===== src/rtl/fetch_stage.sv =====
// Instruction-fetch front end: PC, 1-cycle imem read, small fetch buffer toward decode.
// Optional build macro FETCH_PERF_CNT_EN adds perf_fetched / perf_stall counters.
module fetch_stage #(
  parameter int              AW       = 32,
  parameter logic [AW-1:0]   RESET_PC = '0,
  parameter int              DEPTH    = 2
) (
  input  logic          clk,
  input  logic          rst,
  output logic          imem_req,
  output logic [AW-1:0] imem_addr,
  input  logic [31:0]   imem_rdata,
  input  logic          redirect_valid,
  input  logic [AW-1:0] redirect_pc,
  output logic          out_valid,
  input  logic          out_ready,
  output logic [AW-1:0] out_pc,
  output logic [31:0]   out_instr
`ifdef FETCH_PERF_CNT_EN
  ,
  output logic [31:0]   perf_fetched,
  output logic [31:0]   perf_stall
`endif
);

  // state | meaning
  // RUN   | normal fetch; responses from the current epoch enter the buffer
  // FLUSH | cycle after a redirect; any returning response is stale and dropped

  localparam int PW = $clog2(DEPTH);
  localparam int CW = $clog2(DEPTH + 1);
  localparam logic [CW:0] DEPTH_OCC = (CW + 1)'(DEPTH);

  typedef enum logic {RUN, FLUSH} state_t;

  state_t          state;
  logic [AW-1:0]   pc;
  logic [AW-1:0]   resp_pc;
  logic            inflight;
  logic            epoch;
  logic            resp_epoch;
  logic [PW-1:0]   rd_ptr;
  logic [PW-1:0]   wr_ptr;
  logic [CW-1:0]   count;
  logic [AW+31:0]  mem [DEPTH];

  logic            pop;
  logic            push;
  logic [CW:0]     occ;
  logic            head_load;
  logic [AW+31:0]  head_next;

  assign out_valid = (count != '0) & ~redirect_valid;
  assign pop       = out_valid & out_ready;
  assign push      = inflight & ~redirect_valid & (resp_epoch == epoch) & (state == RUN);

  // The entry decode takes this cycle counts as free space, so DEPTH=2 still streams 1/cycle.
  assign occ       = {1'b0, count} + {{CW{1'b0}}, inflight} - {{CW{1'b0}}, pop};
  assign imem_req  = rst & ~redirect_valid & (occ < DEPTH_OCC);
  assign imem_addr = pc;

  always_comb begin
    head_load = 1'b0;
    head_next = mem[rd_ptr];
    if (!redirect_valid) begin
      if (pop) head_next = mem[rd_ptr + PW'(1)];
      if (count == '0 || (count == CW'(1) && pop)) begin
        head_next = {resp_pc, imem_rdata};
        head_load = push;
      end else begin
        head_load = pop;
      end
    end
  end

  always_ff @(posedge clk) begin
    if (push) mem[wr_ptr] <= {resp_pc, imem_rdata};
  end

  always_ff @(posedge clk or negedge rst) begin
    if (!rst) begin
      state      <= RUN;
      pc         <= RESET_PC;
      resp_pc    <= '0;
      inflight   <= 1'b0;
      epoch      <= 1'b0;
      resp_epoch <= 1'b0;
      rd_ptr     <= '0;
      wr_ptr     <= '0;
      count      <= '0;
      out_pc     <= '0;
      out_instr  <= 32'h0000_0013;
    end else begin
      inflight <= imem_req;
      if (imem_req) begin
        pc         <= pc + AW'(4);
        resp_pc    <= pc;
        resp_epoch <= epoch;
      end
      if (redirect_valid) begin
        state  <= FLUSH;
        pc     <= {redirect_pc[AW-1:2], 2'b00};
        epoch  <= ~epoch;
        rd_ptr <= '0;
        wr_ptr <= '0;
        count  <= '0;
      end else begin
        state <= RUN;
        if (push) wr_ptr <= wr_ptr + PW'(1);
        if (pop)  rd_ptr <= rd_ptr + PW'(1);
        case ({push, pop})
          2'b10:   count <= count + CW'(1);
          2'b01:   count <= count - CW'(1);
          default: count <= count;
        endcase
      end
      if (head_load) {out_pc, out_instr} <= head_next;
    end
  end

`ifdef FETCH_PERF_CNT_EN
  always_ff @(posedge clk or negedge rst) begin
    if (!rst) begin
      perf_fetched <= '0;
      perf_stall   <= '0;
    end else begin
      if (pop) perf_fetched <= perf_fetched + 32'd1;
      if (out_valid && !out_ready) perf_stall <= perf_stall + 32'd1;
    end
  end
`endif

endmodule


===== config.mk =====
export PLATFORM = ihp-sg13g2
export DESIGN_NAME = fetch_stage
export DESIGN_NICKNAME = d
export VERILOG_FILES = /design/src/rtl/fetch_stage.sv
export SDC_FILE = /design/constraint.sdc
export NUM_CORES = 1
export LEC_CHECK = 0
export CAP_MARGIN = 0
export CORE_UTILIZATION = 50
export DETAILED_ROUTE_END_ITERATION = 8
export DONT_BUFFER_PORTS = 1
export PLACE_DENSITY_LB_ADDON = 0.1
export SYNTH_ARGS = -nofsm -noshare
export SYNTH_HDL_FRONTEND = slang
export SYNTH_SLANG_ARGS = --single-unit

===== constraint.sdc =====
create_clock -name clk -period 3.57 [get_ports clk]
set_input_delay 0.714 -clock clk [delete_from_list [all_inputs] [get_ports clk]]
set_output_delay 0.714 -clock clk [all_outputs]
set_load 0.03 [all_outputs]

## Yosys cells after proc, flatten, opt, wreduce, memory -nomap -nowiden

Memory sizes are Yosys's and may differ from the RTL's.
Cells that the tools add are included.

- Register bits after elaboration: 136
- RAM bits: 128
- Output and inout bits: 98
- Word-level logic and storage cells: 58
- Memories kept: 1

Memories:

| memory | words | width | rd ports | clocked after memory_dff | write ports | RTL line | source |
|---|---|---|---|---|---|---|---|
| mem | 2 | 64 | 2 | 0 | 1 | 45 | `logic [AW+31:0] mem [DEPTH];` |

- $add $sub $neg: 7
- Order comparisons: 1
- Eq/ne operators: 4
- Mux-type cells: 16
- Bitwise gates (word level): 10
- Reduce and logical (&&, ||, !) cells: 8

Operators with widths:

| kind | number |
|---|---|
| $mux 64 | 3 |
| $mux 32 | 2 |
| $add 32x3->32 const B | 1 |
| $mux 1 | 9 |
| $reduce_bool 2->1 | 4 |
| $and 1x1->1 | 7 |
| $eq 2x1->1 const B | 2 |
| $pmux 2 s2 | 1 |
| $add 2x1->3 | 1 |
| $lt 3x2->1 const B | 1 |
| $not 1->1 | 3 |
| $reduce_bool 3->1 | 1 |
| $sub 3x1->3 | 1 |
| $add 1x1->1 const B | 2 |
| $add 2x1->2 const B | 1 |
| $eq 2x2->1 const B | 1 |
| $logic_not 2->1 | 1 |
| $mux 2 | 1 |
| $sub 2x1->2 const B | 1 |
| $eq 1x1->1 | 1 |
| $logic_and 1x1->1 | 1 |
| $logic_or 1x1->1 | 1 |

## Depth between registers and ports, before layout

Gate-level depths: netlist of run 1.

- Word-level depth: 8
- Gate-level depth with buffers: 9
- Gate-level depth less buffers: 5

## Worst setup path before layout of run 1

OpenSTA, ideal clock, no wires.

- Path kind: input-to-output
- Start: input redirect_valid
- End: output out_valid
- Data arrival time: 1.475 ns
- Data required time: 2.856 ns
- Slack: 1.381 ns
- Stages on the path: 5
- Buffers on the path: 4
- Path through: buf_2 -> buf_1 -> buf_1 -> buf_1 -> nor2_1

- Word-level cells in the longest chain between the ends: 2

RTL lines:

| item | RTL line | source |
|---|---|---|
| start: declaration | 13 | `input logic redirect_valid,` |
| $not 1->1 | 53 | `assign out_valid = (count != '0) & ~redirect_valid;` |
| $and 1x1->1 | 53 |  |
| end: declaration | 15 | `output logic out_valid,` |

No other way between the ends.

## Final worst setup path of run 1

- Start: input rst
- End: output imem_req

- Word-level cells in the longest chain between the ends: 2

RTL lines:

| item | RTL line | source |
|---|---|---|
| start: declaration | 9 | `input logic rst,` |
| $and 1x1->1 (2 in a row) | 59 | `assign imem_req = rst & ~redirect_valid & (occ < DEPTH_OCC);` |
| end: declaration | 10 | `output logic imem_req,` |

No other way between the ends.

==> flow_summary.yaml, run 1 <==
sta:
  hold_ws_ns: 0.284
  hold_viol: 0
  finalSetupViolations: 0
  rsz0062_at_grt: "no"
  fin_skew_ns: 0.00368
  fmax_mhz: 417
  fin_crit_sh_pct: 67.2
  relSlewSlack_pct: 76.0
  setup-tns-final_ns: 0
  worst_pin_slew_ns: 0.603
  period_minus_slack_ns: 2.40
  drv_slew: 0
  drv_fanout: 0
min_path:
  holdPathStages: 2
  worstHoldStart: "out_instr[1]"
  hp-class: "reg2reg"
  hold_path_end: "out_instr[1]"
clock_network:
  clkTransAtPathRegs_ns: 0.02
  cts_sinks: 255
  cts_buffers: 41
  cts_setup_buffers: 0
  root_buffer: "buf_8"
  ctsResizeCount: 0
  htreeDepth: 3
  holdBufCountCts: 0
  clock_path_buffers: 3
  clock_latency_ns: 0.28
  cts_tree: "done"
detailed_routing:
  drtAntennaViolNets: 0
  drtIter0Drc: 302
  drc_errors: 0
  routedWlPerCell_um: 29.4
  routed_via_density: 6.11
  drt-total-wl_um: 35800
  first_pass_iters: 4
  via_count: 7443
yosys:
  ys_types: 32
  ys_seq_elements: 255
  syn-instance-count: 1054
  synth_top_cell_area_share_pct: 58.0
  ys.flop_type: "dfrbpq_1"
  syn_avg_cell_area_um2: 20.4
  yosys_warnings: 1
  synth_area_leader_cell: "dfrbpq_1"
  yosys-top-cells-area: "dfrbpq_1, mux2_1, o21ai_1"
  syn-cell-area_um2: 21600
  yosysSeqAreaShare_pct: 58.0
place:
  gp_congestion: 0.535
  port_buffers: 0
  dp_cells: 1176
  place_hpwl_um: 26500
power_and_ir_drop:
  powerDensity_nw_per_um2: 379
  seqPwrFrac_pct: 64.2
  clkPwrFrac_pct: 25.1
  switchingPower_w: 0.00183
  internal_power_w: 0.00728
  irDropWorstVdd_uv: 2900
  pwr-share-comb_pct: 10.7
  swShare_pct: 20.1
  power.leakage_nw: 1290
  total_power_w: 0.00911
floorplanning:
  die_area_um2: 58900
  die-height_um: 243
  num_rows: 54
  pin_count: 166
  start_util_pct: 50.9
  num_tap_cells: 0
  die_w_um: 243
  core_area_um2: 42300
setup_path:
  path_max_fanout: 134
  worst_setup_path_start_kind: "primary input"
  reg2reg_to: "imem_addr[26]"
  critPathKind: "in2out"
  regToRegSetupSlack_ns: 1.50
  worst_ep_arrival_time_ns: 1.68
  worstPathRequired_ns: 2.86
  reg2reg_depth: 5
  end_kind: "primary output"
  regToRegStartpoint: "imem_addr[7]"
outcome:
  run_status: "finished clean"
global_route:
  grt.busiest_layer: "Metal2"
  grt.overflow.total: 0
  use_metal2_pct: 18.3
  grt_start_max_net_pins: 135
  track_usage_pct: 8.09
  metal4_usage_pct: 0
  grt_pass1_vias: 8062
  grt_pass1_wl_um: 56400
  metal3_usage_pct: 14.4
  antenna_found_initial: 0
layout:
  n_antenna_cell: 0
  drive_above_1_share_pct: 4.52
  layout_commonest_cell: "dfrbpq_1"
  fin_nets: 1287
  area_growth_syn_to_layout_pct: 11.7
  mostFrequentLayoutCells: "dfrbpq_1, mux2_1, tiehi, o21ai_1, inv_1"
  fin_cells: 1218
run:
  cap_violations: 0
-- worst max path at each step --
stage                   startpoint           to  slack, ns  depth (start not counted)
floorplan           redirect_valid    out_valid       1.38                          5
global placement               rst  resp_pc[22]       1.05                          7
detailed placement             rst  resp_pc[24]       1.04                          7
CTS                            rst     imem_req       1.07                          4
global route                   rst     imem_req       0.93                          4
finish                         rst     imem_req       1.17                          4
-- synth_stat cells (6+ instances only) --
| master | count |
|---|---|
| dfrbpq_1 | 255 |
| mux2_1 | 207 |
| o21ai_1 | 106 |
| inv_1 | 76 |
| nand2b_1 | 67 |
| a22oi_1 | 66 |
| buf_1 | 57 |
| nand2_1 | 45 |
| nand3_1 | 35 |
| buf_2 | 25 |
| nor2b_1 | 19 |
| or4_1 | 19 |
| nor2_1 | 17 |
| and2_1 | 7 |
| nand4_1 | 7 |
| nor3_1 | 7 |
| xor2_1 | 7 |
| a21oi_1 | 6 |
-- per-layer routing --
metal,vias to the layer above,routed length (µm)
Metal1,4072,-
Metal2,3316,17900
Metal3,55,17600
Metal4,0,273
Metal5,-,0
-- stage by stage --
step	utilization [%]	cell area [µm²]	worst slack (ns)
2_1_floorplan	-	22500	1.38
3_3_place_gp	52.9	22400	1.05
3_5_place_dp	52.9	22400	1.04
4_1_cts	56.9	24100	1.07
5_1_grt	56.9	24100	0.931
6_report	56.9	24100	1.17
-- kinds of logic after synthesis --
kind of cell	Yosys count	synth area share [%]
buffers and inverters	160	5.07
XOR/XNOR	11	0.741
multiplexers	208	17.5
flip-flops	255	58.0
AND/OR/NAND/NOR	236	10.4
other	2	0.0674
AO/OA/AOI/OAI	182	8.28
-- worst max-delay path, stage by stage --
cell and delay (ns):
nand2b_1 0.08, a21oi_1 0.29, o21ai_1 0.31, inv_1 0.24
-- flip-flops by register name, summed over array words and instances (netlist names) --
signal	count
count	2
epoch	1
imem_addr	30
inflight	1
mem	124
out_instr	32
out_pc	31
rd_ptr	1
resp_epoch	1
resp_pc	30
state	1
wr_ptr	1
-- cell type report --
| cell class | instances | area, µm² |
|---|---|---|
| multi-input combinational | 637 | 7950 |
| tie | 126 | 914 |
| clock inverter | 1 | 5.44 |
| inverter | 76 | 414 |
| fill | 2161 | 18300 |
| timing repair buffer | 82 | 622 |
| sequential | 255 | 12500 |
| clock buffer | 41 | 1660 |
-- power by group through the flow --
stage / combinational (W) / sequential (W) / clock [W]
final: 0.000977 / 0.00585 / 0.00229
after CTS: 0.000984 / 0.00588 / 0.00232
after global placement: 0.000962 / 0.00590 / 0
after detailed placement: 0.000975 / 0.00591 / 0
after global routing: 0.00108 / 0.00595 / 0.00242
after floorplan: 0.000880 / 0.00571 / 0
No activity file was read; power rests on OpenSTA's default activity.
==> run 2: changes to the inputs <==
==> constraint.sdc (replaced) <==
create_clock -name clk -period 2.2 [get_ports clk]
set_input_delay 0.44 -clock clk [delete_from_list [all_inputs] [get_ports clk]]
set_output_delay 0.44 -clock clk [all_outputs]
set_load 0.03 [all_outputs]
==> flow_summary.yaml, run 2 (synthesis gave the netlist of run 1 again) <==
outcome:
  run_status: "finished clean"
layout:
  regMostFlops: "mem"
  area_growth_syn_to_layout_pct: 12.1
  mostFrequentLayoutCells: "dfrbpq_1, mux2_1, tiehi, o21ai_1, inv_1"
  layout_commonest_cell: "dfrbpq_1"
  largest_reg_flops: 124
  drive_above_1_share_pct: 5.37
  reg.largest.list: "mem (124), out_instr (32), out_pc (31)"
  n_antenna_cell: 0
  fin_cells: 1228
  fin_nets: 1297
  post-route-util_pct: 57.1
  fillers: 2123
setup_path:
  end_kind: "primary output"
  reg2reg_to: "imem_addr[25]"
  regToRegStartpoint: "imem_addr[10]"
  crit_family: "buffers and inverters"
  cp_slowest_stage_delay_ns: 0.22
  crit_cells: 5
  path_max_fanout: 7
  crit_slowest_cell: "o21ai_1"
  crit_buf_inv: 3
  reg2reg_depth: 6
  worst_ep_arrival_time_ns: 1.37
  regToRegSetupSlack_ns: 0.42
  critPathKind: "reg2out"
  worst_setup_path_start_kind: "flip-flop"
  cp_common_cell: "inv_1"
  crit_chain: "buf_1, inv_1, and3_1, o21ai_1, inv_1"
  worstPathRequired_ns: 1.76
clock_network:
  cts_tree: "done"
  cts_buffers: 41
  clkTransAtPathRegs_ns: 0.02
  ctsResizeCount: 0
  clock_path_buffers: 3
  htreeDepth: 3
  cts_setup_buffers: 0
  cts_sinks: 255
  holdBufCountCts: 0
  root_buffer: "buf_8"
  clock_latency_ns: 0.29
global_route:
  track_usage_pct: 8.04
  grt.overflow.total: 0
  grt_start_max_net_pins: 135
  grt_pass1_vias: 8023
  antenna_found_initial: 0
  grt_pass1_wl_um: 55500
sta:
  fin_skew_ns: 0.00497
  rsz0062_at_grt: "no"
  worst_pin_slew_ns: 0.506
  hold_viol: 0
  fmax_mhz: 554
  fin_crit_sh_pct: 82.1
  drv_fanout: 0
  setup-tns-final_ns: 0
  relSlewSlack_pct: 79.8
  period_minus_slack_ns: 1.81
  finalSetupViolations: 0
  drv_slew: 0
floorplanning:
  start_util_pct: 50.9
  num_rows: 54
  die_area_um2: 58900
  pin_count: 166
  core_area_um2: 42300
  die-height_um: 243
  die_w_um: 243
  num_tap_cells: 0
detailed_routing:
  routed_via_density: 6.15
  drtAntennaViolNets: 0
  routedWlPerCell_um: 29.2
  via_count: 7557
  first_pass_iters: 4
  metal2_length_um: 17700
  drt-total-wl_um: 35900
  drc_errors: 0
  drtIter0Drc: 337
  dr_wl_metal4_um: 237
  metal3_length_um: 17900
min_path:
  hold_path_end: "state"
  holdPathStages: 0
  hp-class: "in2reg"
  worstHoldStart: "redirect_valid"
run:
  cap_violations: 0
place:
  dp_cells: 1186
  port_buffers: 0
  place_hpwl_um: 26600
  gp_congestion: 0.536
power_and_ir_drop:
  power.leakage_nw: 1300
  irDropWorstVdd_uv: 5020
  powerDensity_nw_per_um2: 612
run 2: changes by cell type in the layout (fill, tap and decap cells not counted):
cell and change:
buf_4 +4, buf_8 -1, buf_1 -1, buf_2 +8
run 2: worst reg2reg max path: stages (launching register included):
cell and delay (ns):
dfrbpq_1 0.34, nand4_1 0.34, nor4_2 0.27, buf_1 0.23
and4_1 0.25, a21oi_1 0.08, or3_1 0.15
run 2: through the flow:
| stage | hold WS, ns | cell area [µm²] | total power [W] | setup slack (ns) |
|---|---|---|---|---|
| after global routing | 0.194 | 24200 | 0.0153 | 0.129 |
| final | 0.194 | 24200 | 0.0148 | 0.394 |
| after global placement | 0.275 | 22500 | 0.0111 | 0.326 |
| after floorplan | 0.263 | 22500 | 0.0107 | 0.559 |
| after detailed placement | 0.279 | 22500 | 0.0112 | 0.261 |
| after CTS | 0.188 | 24200 | 0.0149 | 0.378 |
run 2: power by group:
| part | internal [W] | switching (W) |
|---|---|---|
| Sequential | 0.00831 | 0.00117 |
| Clock | 0.00241 | 0.00130 |
| Combinational | 0.00109 | 0.000494 |
| Total | 0.0118 | 0.00297 |
run 2: routing by layer:
layer / part of all wire, % / global-route usage [%] / up-vias
Metal4: 0.66 / 0 / 2
Metal1: - / - / 4093
Metal2: 49 / 17.8 / 3395
Metal3: 50 / 14.5 / 67
Metal5: 0.0028 / 0 / -
run 2: how the worst max path moves through the flow:
| stage | startpoint | endpoint | slack (ns) |
|---|---|---|---|
| 2_1_floorplan | redirect_valid | out_valid | 0.56 |
| 3_3_place_gp | redirect_valid | mem[1][39] | 0.33 |
| 3_5_place_dp | redirect_valid | mem[1][25] | 0.26 |
| 4_1_cts | count[1] | imem_req | 0.38 |
| 5_1_grt | rst | imem_req | 0.13 |
| 6_report | count[1] | imem_req | 0.39 |
run 2: area by class of cell:
| type | count | area (µm²) | share of cell area, % |
|---|---|---|---|
| Clock buffer | 41 | 1660 | 6.88 |
| Clock inverter | 1 | 5.44 | 0.0225 |
| Inverter | 76 | 414 | 1.71 |
| Multi-Input combinational cell | 637 | 7950 | 32.9 |
| Sequential cell | 255 | 12500 | 51.7 |
| Tie cell | 126 | 914 | 3.78 |
| Timing Repair Buffer | 92 | 722 | 2.99 |
